$ cat src/rtl/game_mode_ctrl_if.sv
// Button, play-logic and display-facing signals of the game flow controller.
// The master side is whatever drives the buttons and consumes mode/start.
interface game_mode_ctrl_if;
  logic       btn_up;
  logic       btn_down;
  logic       btn_enter;
  logic       game_over;
  logic [2:0] mode;
  logic       btn_mode_sel;
  logic       game_start;

  modport master (
    output btn_up, btn_down, btn_enter, game_over,
    input  mode, btn_mode_sel, game_start
  );

  modport slave (
    input  btn_up, btn_down, btn_enter, game_over,
    output mode, btn_mode_sel, game_start
  );
endinterface

$ cat src/rtl/game_mode_ctrl.sv
// Game flow controller: debounces the three player buttons, keeps the start-menu
// cursor and sequences start screen -> play -> game over -> start screen.
module game_mode_ctrl #(
  parameter int DEBOUNCE_CYC  = 250000,
  parameter int GAMEOVER_HOLD = 50000000,
  parameter int CNT_W         = 26
) (
  input  logic             clk,
  input  logic             rst_n,
  game_mode_ctrl_if.slave  bus
);

  localparam logic [2:0] MODE0 = 3'd0;
  localparam logic [2:0] MODE1 = 3'd1;
  localparam logic [2:0] MODE2 = 3'd2;
  localparam logic [2:0] MODE3 = 3'd3;

  localparam logic [CNT_W-1:0] DEB_LAST = CNT_W'(DEBOUNCE_CYC - 1);
  localparam logic [CNT_W-1:0] HOLD_MAX = CNT_W'(GAMEOVER_HOLD);

  // Bit order everywhere: [0] up, [1] down, [2] enter.
  logic [2:0]            raw;
  logic [2:0]            sync1_q, sync2_q;
  logic [2:0]            deb_q, deb_d, deb_prev_q, press_q;
  logic [2:0][CNT_W-1:0] cnt_q, cnt_d;

  logic [2:0]            mode_q, mode_d;
  logic                  sel_q, sel_d;
  logic [CNT_W-1:0]      hold_q, hold_d;

  assign raw = {bus.btn_enter, bus.btn_down, bus.btn_up};

  always_comb begin
    deb_d = deb_q;
    cnt_d = '0;
    for (int i = 0; i < 3; i++) begin
      if (sync2_q[i] != deb_q[i]) begin
        if (cnt_q[i] == DEB_LAST) begin
          deb_d[i] = sync2_q[i];
        end else begin
          cnt_d[i] = cnt_q[i] + CNT_W'(1);
        end
      end
    end
  end

  always_ff @(posedge clk or negedge rst_n) begin
    if (!rst_n) begin
      sync1_q    <= '0;
      sync2_q    <= '0;
      deb_q      <= '0;
      deb_prev_q <= '0;
      press_q    <= '0;
      cnt_q      <= '0;
    end else begin
      sync1_q    <= raw;
      sync2_q    <= sync1_q;
      deb_q      <= deb_d;
      cnt_q      <= cnt_d;
      deb_prev_q <= deb_q;
      // Rising edges only: a release never produces an event.
      press_q    <= deb_q & ~deb_prev_q;
    end
  end

  always_comb begin
    mode_d = mode_q;
    sel_d  = sel_q;
    hold_d = '0;
    case (mode_q)
      MODE0: begin
        if (press_q[2]) begin
          mode_d = sel_q ? MODE1 : MODE2;
        end else if (press_q[0] && !press_q[1]) begin
          sel_d = 1'b1;
        end else if (press_q[1] && !press_q[0]) begin
          sel_d = 1'b0;
        end
      end
      MODE1, MODE2: begin
        if (bus.game_over) begin
          mode_d = MODE3;
        end
      end
      MODE3: begin
        // Enter is only honoured once the hold time has fully elapsed.
        hold_d = (hold_q == HOLD_MAX) ? hold_q : hold_q + CNT_W'(1);
        if (press_q[2] && hold_q == HOLD_MAX) begin
          mode_d = MODE0;
          sel_d  = 1'b1;
        end
      end
      default: mode_d = MODE0;
    endcase
  end

  always_ff @(posedge clk or negedge rst_n) begin
    if (!rst_n) begin
      mode_q <= MODE0;
      sel_q  <= 1'b1;
      hold_q <= '0;
    end else begin
      mode_q <= mode_d;
      sel_q  <= sel_d;
      hold_q <= hold_d;
    end
  end

  assign bus.mode         = mode_q;
  assign bus.btn_mode_sel = sel_q;
  assign bus.game_start   = (mode_q == MODE0) && press_q[2];

endmodule

$ cat src/flat_wrapper.sv
// flat-port wrapper written by rule: the top's interface ports become plain ports
module game_mode_ctrl_flat 
#(
  parameter int DEBOUNCE_CYC  = 250000,
  parameter int GAMEOVER_HOLD = 50000000,
  parameter int CNT_W         = 26
)
  (clk, rst_n, bus_btn_up, bus_btn_down, bus_btn_enter, bus_game_over, bus_mode, bus_btn_mode_sel, bus_game_start);
  game_mode_ctrl_if bus_i ();
  input  logic clk;
  input  logic rst_n;
  input wire logic [$bits(bus_i.btn_up)-1:0] bus_btn_up;
  input wire logic [$bits(bus_i.btn_down)-1:0] bus_btn_down;
  input wire logic [$bits(bus_i.btn_enter)-1:0] bus_btn_enter;
  input wire logic [$bits(bus_i.game_over)-1:0] bus_game_over;
  output wire logic [$bits(bus_i.mode)-1:0] bus_mode;
  output wire logic [$bits(bus_i.btn_mode_sel)-1:0] bus_btn_mode_sel;
  output wire logic [$bits(bus_i.game_start)-1:0] bus_game_start;
  assign bus_i.btn_up = bus_btn_up;
  assign bus_i.btn_down = bus_btn_down;
  assign bus_i.btn_enter = bus_btn_enter;
  assign bus_i.game_over = bus_game_over;
  assign bus_mode = bus_i.mode;
  assign bus_btn_mode_sel = bus_i.btn_mode_sel;
  assign bus_game_start = bus_i.game_start;
  game_mode_ctrl #(.DEBOUNCE_CYC(DEBOUNCE_CYC), .GAMEOVER_HOLD(GAMEOVER_HOLD), .CNT_W(CNT_W)) u_core (.clk(clk), .rst_n(rst_n), .bus(bus_i));
endmodule
$ cat config.mk
export PLATFORM = ihp-sg13g2
export DESIGN_NAME = game_mode_ctrl_flat
export DESIGN_NICKNAME = d
export VERILOG_FILES = /design/src/rtl/game_mode_ctrl_if.sv /design/src/rtl/game_mode_ctrl.sv /design/src/flat_wrapper.sv
export SDC_FILE = /design/constraint.sdc
export NUM_CORES = 1
export LEC_CHECK = 0
export BUFFER_PORTS_ARGS = -buffer_cell sg13g2_buf_2
export CORE_ASPECT_RATIO = 1.5
export CORE_MARGIN = 25
export CORE_UTILIZATION = 52
export CTS_CLUSTER_DIAMETER = 200
export DETAILED_ROUTE_END_ITERATION = 8
export HOLD_SLACK_MARGIN = 0.1
export PLACE_DENSITY = 0.8
export SYNTH_ARGS = -nofsm -noshare
export SYNTH_HDL_FRONTEND = slang
export SYNTH_SLANG_ARGS = --single-unit
$ cat constraint.sdc
create_clock -name clk -period 1.3 [get_ports clk]
set_input_delay 0.26 -clock clk [delete_from_list [all_inputs] [get_ports clk]]
set_output_delay 0.26 -clock clk [all_outputs]
set_load 0.005 [all_outputs]
After elaboration in Yosys (flattened, before gate mapping)
Index checks and enable logic that the tools add are counted.

Memories: 0. Memory bits (read-only): 0. Bits in latches: 0. Register bits after elaboration: 123. Memory bits (writable): 0.

Bitwise gates (word level): 2. Add/subtract/negate cells: 4. Reductions and logical operators: 14. $mul: 0. Multiplexer cells: 18. Shift operators: 0. Equality and inequality tests: 16. Divide/modulo/power cells: 0. $lt $le $gt $ge: 0.

Operators with widths (number): 26-bit 2-to-1 mux (8); 26-bit by 1-bit adder with 26-bit output (second input constant) (4); 26-bit by 18-bit equality test with 1-bit output (second input constant) (3); 26-bit equality test (second input constant) (1); 3-bit 2-to-1 mux (3); 3-bit case mux with 3 select lines (1); 3-bit by 2-bit equality test with 1-bit output (second input constant) (2); 2-bit inequality test (second input constant) (3); 2-bit AND reduction (3); 1-bit logical AND (4); 1-bit 2-to-1 mux (4); 2-bit by 1-bit inequality test with 1-bit output (second input constant) (2); 4-bit AND reduction (1); 3-bit bitwise AND (1); 3-bit by 1-bit equality test with 1-bit output (second input constant) (1); 3-bit logical NOT (1); 1-bit inequality test (3); 3-bit by 1-bit inequality test with 1-bit output (second input constant) (1); 3-bit inverter (1); 3-bit AND reduction (1); 1-bit logical NOT (2); 2-bit 2-to-1 mux (1); 1-bit case mux with 2 select lines (1); 2-bit nonzero test (1); 2-bit OR reduction (1).

Longest topological paths before layout
Gate-level depths: netlist of run 1.

Depth in word-level cells: 6. Depth in mapped cells: 8. Mapped depth without buffers: 4.

Least setup slack after synthesis of run 1
OpenSTA, ideal clock, no wires.

Kind: flip-flop to flip-flop. From: register u_core.cnt_q[26] (netlist name). To: register u_core.cnt_q[50] (netlist name). Cell stages (with the launch flop): 9. Data required time: 1178 ps. Path buffers: 4. Library setup time: 122 ps. Arrival time: 1042 ps. Slack: 137 ps. Cells stage by stage: dfrbpq_1 > buf_8 > nand4_1 > buf_4 > or4_1 > buf_2 > buf_8 > nor3_2 > mux2_1.

RTL lines: start: declaration (line game_mode_ctrl.sv:25) `logic [2:0][CNT_W-1:0] cnt_q, cnt_d;`; start signal: assignment (line game_mode_ctrl.sv:59) `cnt_q <= cnt_d;`.

Worst setup path after layout of run 1
From: register u_core.hold_q[3]. To: register u_core.hold_q[23].

Word-level cells in the longest chain between the ends: 3. Elaborated cells between the ends (all ways): 5. Classes of those cells: 1 x add/sub; 2 x eq/ne; 2 x mux.

Ends and longest elaborated chain: start: declaration (line game_mode_ctrl.sv:29) `logic [CNT_W-1:0] hold_q, hold_d;`; start signal: assignment (line game_mode_ctrl.sv:105) `hold_q <= hold_d;`; 26-bit by 1-bit adder with 26-bit output (line game_mode_ctrl.sv:87) `hold_d = (hold_q == HOLD_MAX) ? hold_q : hold_q + CNT_W'(1);`; 26-bit 2-to-1 mux (line game_mode_ctrl.sv:87); 26-bit 2-to-1 mux (line game_mode_ctrl.sv:70) `case (mode_q)`.

Parallel ways exist; a longest one is shown, timed or not. The select of a mux whose other input is x is not followed. A chain may end at the register's enable or synchronous reset.

==> impl_metrics.py, run 1 <==
metrics = {
    "status": {
        "run_status": "finished with violations",
        "failed_checks": "max-fanout violations",
    },
    "power": {
        "ir_drop_mv": 6.622,
        "total_leakage_power_nw": 606.0,
        "power_frac_seq_pct": 49.6,
        "pwr_density_cell_nw_per_um2": 781.0,
        "p_sw_share_pct": 14.84,
        "power.share.clock_pct": 49.1,
        "power_report.internal_total_mw": 8.814,
        "switching_power_mw": 1.535,
        "power_share_of_the_combinational_group_pct": 1.3,
    },
    "timing": {
        "hold_viol": 0,
        "maxSlewHeadroom_pct": 88.27,
        "fmaxAchievable_mhz": 815.3,
        "setup_viol_count_final": 0,
        "least_margin_pin_slew_ns": 0.2942,
        "fanout_violations": 1,
        "post-route-period-util_pct": 94.35,
        "period_needed_ns": 1.227,
        "final_max_slew_viol_count": 0,
        "setup_total_negative_slack_ns": 0,
        "setup_repair_after_global_routing_missed_its_margin": "no",
        "finClkSkew_ns": 0.005670,
    },
    "global_routing": {
        "total_grt_overflow": 0,
        "wire_length_of_the_first_global_routing_pass_um": 30940,
        "pin_count_of_the_biggest_net_entering_global_routing": 17,
        "antenna_found_initial": 0,
        "total_routing_usage_reported_by_global_routing_pct": 6.489,
        "grt_pass1_vias": 4963,
    },
    "place": {
        "port_buffers": 9,
        "dpl_wire_length_um": 13170,
        "dpl_cell_area_um2": 11610,
        "gp_congestion": 0.4651,
    },
    "synth": {
        "synth.area.top_cells": "sg13g2_dfrbpq_1 (52%), sg13g2_or3_1 (4.5%), sg13g2_nand4_1 (4.4%)",
        "yosysWarnings": 1,
        "synth_cells": 658,
        "synthDistinctLibCells": 31,
        "syn_area_um2": 11480,
        "synth_top_cell_by_area": "sg13g2_dfrbpq_1",
        "seq_area_frac_synth_pct": 52.07,
        "synth_register_bits": 122,
        "ys_top_cells_by_count": "sg13g2_dfrbpq_1 (122), sg13g2_nor2_1 (66), sg13g2_o21ai_1 (53), sg13g2_a21oi_1 (49), sg13g2_nand4_1 (46)",
        "postSynthNetCount": 664,
        "post_synth.cell_area_avg_um2": 17.44,
        "synth.top_cell.area_share_pct": 52.07,
        "ys_dominant_reg_cell": "sg13g2_dfrbpq_1",
        "synthMostInstantiatedCell": "sg13g2_dfrbpq_1",
    },
    "clocking": {
        "clock_tree_from_tritoncts": "built",
        "clk_pin_slew_worst_paths_ns": 0.02,
        "cts.sinks": 122,
        "clk_latency_ns": 0.36,
        "number_of_buffers_added_by_the_clock_tree_synthesis_step": 49,
        "htree_levels": 5,
        "clock_tree.buffer_depth": 3,
        "cts_root_buf": "sg13g2_buf_8",
    },
    "floorplan": {
        "taps_inserted": 0,
        "dieWidth_um": 171.3,
        "floorplan_row_count": 47,
        "die_area_um2": 39740,
        "floorplan.die.height_um": 232.0,
        "coreArea_um2": 21400,
        "top_level_ports": 11,
        "starting_utilization_of_the_core_area_pct": 53.62,
    },
    "worst_hold_path": {
        "timing.hold.worst.class": "in2reg",
    },
    "detailed_routing": {
        "dr.first_iter.drc_count": 323,
        "drt.antenna.violating_nets": 0,
        "drc_errors": 0,
        "num_vias": 5181,
        "detailedRoute.firstPassIterationCount": 5,
        "detail_route.wirelength_um": 18600,
        "drt-wirelength-per-cell_um": 24.70,
        "vias_per_cell": 6.880,
    },
    "critical_path": {
        "category_of_the_critical_setup_timing_path": "reg2reg",
        "timing.critical_path.arrival_ns": 1.45,
        "cp_cell_sequence": "and4_1 -> nand4_1 -> buf_1 -> or3_1 -> a21oi_1",
        "critical_path_endpoint_category": "flip-flop",
        "crit_path_max_fanout": 8,
        "critical_path.slowest_cell": "sg13g2_and4_1",
        "cp.required_ns": 1.53,
        "worst_setup_path_start_kind": "flip-flop",
        "worst_path_largest_cell_delay_ns": 0.23,
    },
    "run": {
        "cap_viol_max_count": 0,
    },
    "layout": {
        "share_of_layout_cells_above_drive_strength_1_pct": 10.49,
        "areaGrowthSynthToFinish_pct": 15.46,
        "postLayoutCoreUtil_pct": 61.91,
        "final_net_count": 755,
        "layout.filler_cells": 1000,
        "antenna_cells": 0,
        "layout.cell_area.non_filler_um2": 13250,
    },
}
==> metal layers <==
metal   part of all wire (%)  vias to the layer above  wire length (um)  track usage, %
Metal1                     -                     2606                 -               -
Metal2                    60                     2357             11110           18.69
Metal3                    35                      214              6459           8.162
Metal4                   5.5                        4              1021          0.1890
Metal5                 0.054                        -                10               0
==> sequential cells by signal (all words and copies together), names as in the netlist <==
signal                   cells
u_core.bus.btn_mode_sel      1
u_core.sync1_q               3
u_core.deb_prev_q            3
u_core.sync2_q               3
u_core.deb_q                 3
u_core.cnt_q                78
u_core.press_q               3
u_core.hold_q               26
u_core.bus.mode              2
==> cell usage in the layout (no fill, tap or decap), types with 2 or more instances in the layout <==
cell type | Yosys | layout
sg13g2_nor2_1 | 66 | 66
sg13g2_or3_1 | 41 | 41
sg13g2_dlygate4sd3_1 | 0 | 3
sg13g2_nand4_1 | 46 | 46
sg13g2_dfrbpq_2 | 0 | 3
sg13g2_buf_2 | 16 | 19
sg13g2_a21oi_1 | 49 | 49
sg13g2_and2_1 | 15 | 15
sg13g2_mux2_1 | 6 | 6
sg13g2_and4_2 | 0 | 2
sg13g2_xnor2_1 | 25 | 25
sg13g2_nor2b_1 | 14 | 14
sg13g2_xor2_1 | 29 | 29
sg13g2_nor4_1 | 14 | 14
sg13g2_nor3_1 | 7 | 7
sg13g2_or4_1 | 5 | 5
sg13g2_nand3_1 | 27 | 27
sg13g2_nand2b_1 | 2 | 2
sg13g2_and4_1 | 21 | 19
sg13g2_dfrbpq_1 | 122 | 119
sg13g2_and3_1 | 7 | 7
sg13g2_nand3b_1 | 2 | 2
sg13g2_nand2_1 | 27 | 27
sg13g2_buf_16 | 0 | 16
sg13g2_o21ai_1 | 53 | 53
sg13g2_inv_1 | 18 | 24
sg13g2_buf_8 | 6 | 35
sg13g2_buf_1 | 28 | 70
sg13g2_buf_4 | 6 | 2
==> cells by family (layout without fill, tap and decap cells) <==
family | after synthesis | after routing | synth area share (%)
simple gates | 297 | 297 | 25.94
flops | 122 | 122 | 52.07
compound gates | 104 | 104 | 8.267
buf+inv | 74 | 169 | 5.881
xor+xnor | 54 | 54 | 6.829
mux | 6 | 6 | 0.9485
other cells | 1 | 1 | 0.06323
==> critical path, delay by kind of cell (launching register included) <==
kind	cells	cell delay [ns]
flops	1	0.21
simple gates	3	0.60
compound gates	1	0.10
buf+inv	1	0.18
==> metrics by stage <==
| step | setup slack (ns) | cells | power, mW | hold WS, ns |
|---|---|---|---|---|
| after global placement | 0.1162 | 688 | 5.297 | 0.1876 |
| after global routing | 0.004975 | 753 | 10.60 | 0.1443 |
| after floorplan | 0.1366 | 658 | 5.220 | 0.1836 |
| after CTS | 0.02101 | 748 | 10.38 | 0.1200 |
| after detailed placement | 0.05440 | 690 | 5.305 | 0.1867 |
| final | 0.07350 | 753 | 10.35 | 0.1428 |
==> power groups by stage <==
stage	Combinational, mW	Sequential [mW]	Clock, mW
after global routing	0.155	5.14	5.31
after CTS	0.139	5.13	5.11
after detailed placement	0.133	5.17	0
after floorplan	0.0514	5.17	0
final	0.138	5.13	5.08
after global placement	0.128	5.17	0
==> final timing paths <==
kind                                        start            endpoint  slack, ns  cells after the start
worst max register to register   u_core.hold_q[3]   u_core.hold_q[23]       0.07                      5
worst min-delay path                bus_game_over  u_core.bus.mode[0]       0.14                      3
max in group asynchronous                   rst_n   u_core.hold_q[18]       0.53                      4
min in group asynchronous                   rst_n   u_core.sync1_q[1]       0.17                      1
worst max-delay path             u_core.hold_q[3]   u_core.hold_q[23]       0.07                      5
worst min register to register  u_core.sync1_q[1]   u_core.sync2_q[1]       0.19                      0
==> final cells by class <==
cell class	instances	area (um^2)	share of cell area, %
clock inverters	6	32.66	0.2464
flip-flops and latches	122	5982	45.14
tie cells	1	7.258	0.05476
clock buffers	49	1504	11.35
inverters	18	97.98	0.7393
multi-input cells	461	4823	36.39
repair buffers	96	805.6	6.079
==> what timing repair did <==
action                                 4_1_cts  5_1_grt
hold buffers                                 3        0
endpoints found under the hold margin        3        0
gates resized for setup                      0        6
setup buffers                                0        5
setup endpoints to repair                    0       19
Note: power is estimated with default switching activity, not from simulation.
==> run 2, diff against run 1 <==
- SETUP_SLACK_MARGIN: not set -> 0.2
==> impl_metrics.py, run 2 (synthesis results as in run 1) <==
metrics = {
    "detailed_routing": {
        "drt-wirelength-per-cell_um": 26.43,
        "detailedRoute.firstPassIterationCount": 5,
        "vias_per_cell": 6.905,
        "detail_route.wirelength_um": 21670,
        "metal4_wl_um": 1872,
        "drt.antenna.violating_nets": 0,
        "num_vias": 5662,
        "drc_errors": 0,
        "wirelength_metal2_um": 12470,
        "dr.first_iter.drc_count": 414,
        "metal3_length_um": 7288,
    },
    "global_routing": {
        "grt_pass1_vias": 5112,
        "total_routing_usage_reported_by_global_routing_pct": 6.833,
        "wire_length_of_the_first_global_routing_pass_um": 31950,
        "antenna_found_initial": 0,
        "pin_count_of_the_biggest_net_entering_global_routing": 17,
        "total_grt_overflow": 0,
    },
    "critical_path": {
        "cp_cell_sequence": "nand3_1 -> or4_1 -> buf_4 -> buf_8 -> buf_8 -> o21ai_1 -> a21oi_2",
        "crit_path_max_fanout": 8,
        "critical_path_endpoint_category": "flip-flop",
        "rr_startpoint": "u_core.cnt_q[33]",
        "worst_path_largest_cell_delay_ns": 0.24,
        "worstPathBufferInverterCount": 3,
        "worst_setup_path_start_kind": "flip-flop",
        "critical_path.startpoint": "u_core.cnt_q[33]",
        "critical_path.slowest_cell": "sg13g2_or4_1",
        "category_of_the_critical_setup_timing_path": "reg2reg",
        "cp_common_cell": "sg13g2_buf_8",
        "cpLargestDelayFamily": "simple AND/OR/NAND/NOR gates",
        "timing.critical_path.arrival_ns": 1.42,
        "cp.required_ns": 1.54,
    },
    "floorplan": {
        "taps_inserted": 0,
        "starting_utilization_of_the_core_area_pct": 53.62,
        "die_area_um2": 39740,
        "floorplan_row_count": 47,
        "coreArea_um2": 21400,
        "floorplan.die.height_um": 232.0,
        "dieWidth_um": 171.3,
        "top_level_ports": 11,
    },
    "layout": {
        "layout.filler_cells": 917,
        "layout_commonest_cell": "sg13g2_buf_1",
        "layout.cell_area.non_filler_um2": 14410,
        "largest-register": "u_core.cnt_q",
        "antenna_cells": 0,
        "largest_register_ffs": 78,
        "layout_top_registers": "u_core.cnt_q: 78 flops, u_core.hold_q: 26 flops",
        "final_net_count": 822,
        "areaGrowthSynthToFinish_pct": 25.53,
        "multi_input_comb_area_um2": 5091,
        "register_area_um2": 6082,
        "share_of_layout_cells_above_drive_strength_1_pct": 26.10,
        "postLayoutCoreUtil_pct": 67.31,
        "most-common-layout-cells": "sg13g2_buf_1 (107), sg13g2_dfrbpq_1 (64), sg13g2_dfrbpq_2 (58)",
    },
    "power": {
        "post-layout-total-power_mw": 10.37,
        "switching_power_mw": 1.535,
        "power_frac_seq_pct": 49.6,
        "total_leakage_power_nw": 559.7,
        "power.share.clock_pct": 48.8,
        "ir_drop_mv": 11.35,
        "p_sw_share_pct": 14.80,
        "pwr_density_cell_nw_per_um2": 719.9,
        "power_report.internal_total_mw": 8.837,
        "power_share_of_the_combinational_group_pct": 1.6,
    },
    "status": {
        "run_status": "finished with violations",
        "failed_checks": "max-fanout violations",
    },
    "timing": {
        "period_needed_ns": 1.185,
        "post-route-period-util_pct": 91.14,
        "setup_total_negative_slack_ns": 0,
        "least_margin_pin_slew_ns": 0.2726,
        "setup_viol_count_final": 0,
        "final_max_slew_viol_count": 0,
        "finClkSkew_ns": 0.005750,
        "hold_viol": 0,
        "maxSlewHeadroom_pct": 89.13,
        "worst_hold_slack_ns": 0.1917,
        "setup_repair_after_global_routing_missed_its_margin": "yes",
        "fmaxAchievable_mhz": 844.0,
        "fanout_violations": 1,
    },
    "place": {
        "dpl_cell_area_um2": 11560,
        "dpl_wire_length_um": 13340,
        "port_buffers": 9,
        "gp_congestion": 0.4659,
    },
    "worst_hold_path": {
        "timing.hold.worst.class": "in2async",
    },
    "run": {
        "cap_viol_max_count": 0,
    },
    "clocking": {
        "cts_root_buf": "sg13g2_buf_8",
        "clk_pin_slew_worst_paths_ns": 0.02,
        "number_of_buffers_added_by_the_clock_tree_synthesis_step": 49,
        "htree_levels": 5,
        "clock_tree.buffer_depth": 3,
        "clock_tree_from_tritoncts": "built",
        "cts.sinks": 122,
        "clk_latency_ns": 0.36,
    },
}
run 2: changes by cell type in the layout (fill, tap and decap cells not counted), moves of 4 or more:
cell             before  now
sg13g2_dfrbpq_1     119   64
sg13g2_dfrbpq_2       3   58
sg13g2_buf_1         70  107
sg13g2_a21oi_1       49   27
sg13g2_a21oi_2        0   22
sg13g2_buf_8         35   50
sg13g2_nor2_1        66   55
sg13g2_nor2_2         0   11
sg13g2_buf_2         19   29
sg13g2_nor4_1        14    6
sg13g2_nor4_2         1    9
sg13g2_and4_1        19   13
sg13g2_and4_2         2    8
sg13g2_buf_4          2    6
run 2: final timing paths:
path                                     end  slack, ns  cells after the start
min                         u_core.cnt_q[30]       0.19                      1
max reg2reg                 u_core.cnt_q[41]       0.12                      7
min reg2reg                u_core.sync2_q[0]       0.19                      0
min in group clk           u_core.sync2_q[0]       0.19                      0
max                         u_core.cnt_q[41]       0.12                      7
max in group asynchronous  u_core.hold_q[11]       0.69                      3
run 2: power by group through the flow:
stage          Combinational, mW  Clock, mW  Sequential (mW)
3_3_place_gp               0.127          0             5.17
6_report                   0.164       5.07             5.14
3_5_place_dp               0.132          0             5.17
5_1_grt                    0.179       5.31             5.14
2_1_floorplan             0.0514          0             5.17
4_1_cts                    0.144       5.09             5.14
run 2: layout make-up:
class | instances | area share [%]
Tie cell | 1 | 0.05037
Sequential cell | 122 | 42.21
Inverter | 18 | 0.6800
Timing Repair Buffer | 163 | 11.06
Multi-Input combinational cell | 461 | 35.34
Clock inverter | 6 | 0.2267
Clock buffer | 49 | 10.44
run 2: what timing repair did:
action	CTS	global route
endpoints found under the hold margin	4	0
hold buffers	4	0
gates resized for setup	72	94
setup buffers	28	50
setup endpoints to repair	69	78
pin swaps	33	75
run 2: layer usage:
metal	share of wire [%]	global-route usage [%]	vias to the layer above
Metal5	0.21	0	-
Metal4	8.6	0.4891	4
Metal3	34	8.598	301
Metal2	58	19.39	2610
Metal1	-	-	2747
run 2: through the flow:
stage | instances | worst slack (ns)
final | 820 | 0.1151
after detailed placement | 683 | 0.06030
after CTS | 770 | 0.1557
after floorplan | 658 | 0.1570
after global routing | 820 | 0.04491
after global placement | 683 | 0.09496
==> run 3, diff against run 2 <==
- PLACE_DENSITY: 0.8 -> 0.71
==> impl_metrics.py, run 3 (synthesis results as in run 1) <==
metrics = {
    "clocking": {
        "clock_tree.buffer_depth": 3,
        "htree_levels": 5,
        "cts.sinks": 122,
        "clk_latency_ns": 0.36,
        "number_of_buffers_added_by_the_clock_tree_synthesis_step": 49,
        "cts_root_buf": "sg13g2_buf_8",
        "clock_tree_from_tritoncts": "built",
        "clk_pin_slew_worst_paths_ns": 0.03,
    },
    "timing": {
        "least_margin_pin_slew_ns": 0.3515,
        "period_needed_ns": 1.201,
        "finClkSkew_ns": 0.007134,
        "setup_viol_count_final": 0,
        "final_max_slew_viol_count": 0,
        "hold_viol": 0,
        "fanout_violations": 1,
        "setup_total_negative_slack_ns": 0,
        "setup_repair_after_global_routing_missed_its_margin": "yes",
        "post-route-period-util_pct": 92.37,
        "final_critical_path_setup_slack_ns": 0.09914,
        "fmaxAchievable_mhz": 832.7,
        "maxSlewHeadroom_pct": 85.98,
    },
    "detailed_routing": {
        "drt-wirelength-per-cell_um": 25.53,
        "num_vias": 5547,
        "drc_errors": 0,
        "vias_per_cell": 6.732,
        "detail_route.wirelength_um": 21040,
        "drt.antenna.violating_nets": 0,
        "detailedRoute.firstPassIterationCount": 4,
        "dr.first_iter.drc_count": 437,
    },
    "power": {
        "ir_drop_mv": 7.997,
        "power_report.internal_total_mw": 8.832,
        "switching_power_mw": 1.535,
        "power_share_of_the_combinational_group_pct": 1.5,
        "power_frac_seq_pct": 49.6,
        "p_sw_share_pct": 14.80,
        "pwr_density_cell_nw_per_um2": 716.5,
        "total_leakage_power_nw": 554.1,
        "power.share.clock_pct": 48.9,
    },
    "layout": {
        "most-common-layout-cells": "sg13g2_buf_1 (90), sg13g2_dfrbpq_1 (67), sg13g2_nor2_1 (58)",
        "largest-register": "u_core.cnt_q",
        "finalNonFillerCells": 824,
        "layout.filler_cells": 930,
        "layout_commonest_cell": "sg13g2_buf_1",
        "final_net_count": 826,
        "share_of_layout_cells_above_drive_strength_1_pct": 27.43,
        "areaGrowthSynthToFinish_pct": 26.07,
        "postLayoutCoreUtil_pct": 67.60,
        "antenna_cells": 0,
        "layout.cell_area.non_filler_um2": 14470,
        "largest_register_ffs": 78,
        "layout_top_registers": "u_core.cnt_q: 78 flops, u_core.hold_q: 26 flops",
    },
    "global_routing": {
        "antenna_found_initial": 0,
        "pin_count_of_the_biggest_net_entering_global_routing": 17,
        "grt_pass1_vias": 5016,
        "total_grt_overflow": 0,
        "total_routing_usage_reported_by_global_routing_pct": 6.677,
        "wire_length_of_the_first_global_routing_pass_um": 31490,
    },
    "worst_hold_path": {
        "worst_hold_startpoint": "bus_game_over",
        "timing.hold.worst.class": "in2reg",
    },
    "critical_path": {
        "crit_path_max_fanout": 5,
        "critical_path.startpoint": "u_core.cnt_q[34]",
        "category_of_the_critical_setup_timing_path": "reg2reg",
        "worst_setup_path_start_kind": "flip-flop",
        "critical_path_endpoint_category": "flip-flop",
        "rr_startpoint": "u_core.cnt_q[34]",
        "timing.critical_path.arrival_ns": 1.43,
        "cp.required_ns": 1.53,
    },
    "status": {
        "failed_checks": "max-fanout violations",
        "run_status": "finished with violations",
    },
    "place": {
        "place_ws_ns": 0.01566,
        "dpl_cell_area_um2": 11630,
        "gp_congestion": 0.4670,
        "dp_cells": 688,
        "dpl_wire_length_um": 13130,
        "port_buffers": 9,
    },
    "floorplan": {
        "floorplan_row_count": 47,
        "coreArea_um2": 21400,
        "die_area_um2": 39740,
        "dieWidth_um": 171.3,
        "top_level_ports": 11,
        "floorplan.die.height_um": 232.0,
        "taps_inserted": 0,
        "starting_utilization_of_the_core_area_pct": 53.62,
    },
    "run": {
        "cap_viol_max_count": 0,
    },
}
run 3: cell type report:
type	count	area (um^2)	share of cell area (%)
Timing Repair Buffer	167	1642	11.35
Multi-Input combinational cell	461	5109	35.31
Inverter	18	97.98	0.6771
Tie cell	1	7.258	0.05016
Clock inverter	6	32.66	0.2257
Sequential cell	122	6076	41.99
Clock buffer	49	1504	10.40
run 3: layer usage:
layer / vias up / GRT usage, % / share of wire [%] / routed length [um]
Metal5: - / 0 / 0.024 / 5
Metal4: 2 / 0.1000 / 6.8 / 1426
Metal3: 252 / 8.251 / 33 / 6964
Metal2: 2536 / 19.51 / 60 / 12640
Metal1: 2757 / - / - / -
run 3: power by group through the flow:
stage	combinational [mW]	clock [mW]	sequential (mW)
after floorplan	0.0514	0	5.17
after global placement	0.123	0	5.17
after detailed placement	0.127	0	5.17
after CTS	0.141	5.10	5.13
after global routing	0.177	5.31	5.14
final	0.160	5.07	5.14
run 3: worst max-delay path, stage by stage, from the launching register on:
cell	delay, ns
sg13g2_dfrbpq_2	0.21
sg13g2_nand3_1	0.13
sg13g2_or4_1	0.30
sg13g2_buf_8	0.12
sg13g2_buf_4	0.08
sg13g2_or3_1	0.15
sg13g2_a21oi_1	0.09
run 3: repair_timing:
action	in CTS	in global routing
setup buffers	37	41
pin swaps	30	74
endpoints found under the hold margin	3	0
hold buffers	3	0
setup endpoints to repair	62	81
resized for setup	43	110
run 3: metrics by stage:
stage	power, mW	hold slack (ns)
finish	10.37	0.1341
global route	10.62	0.1218
CTS	10.37	0.1157
detailed placement	5.297	0.1842
global placement	5.292	0.1842
floorplan	5.220	0.1836
run 3: path summary, 6_finish.rpt:
check,cells past startpoint,slack [ns],endpoint
min in group asynchronous,2,0.28,u_core.cnt_q[65]
worst min register to register,0,0.19,u_core.sync2_q[1]
worst min-delay path,3,0.13,u_core.bus.mode[0]
max in group asynchronous,3,0.67,u_core.hold_q[22]
worst max register to register,6,0.1,u_core.cnt_q[48]
worst max-delay path,6,0.1,u_core.cnt_q[48]
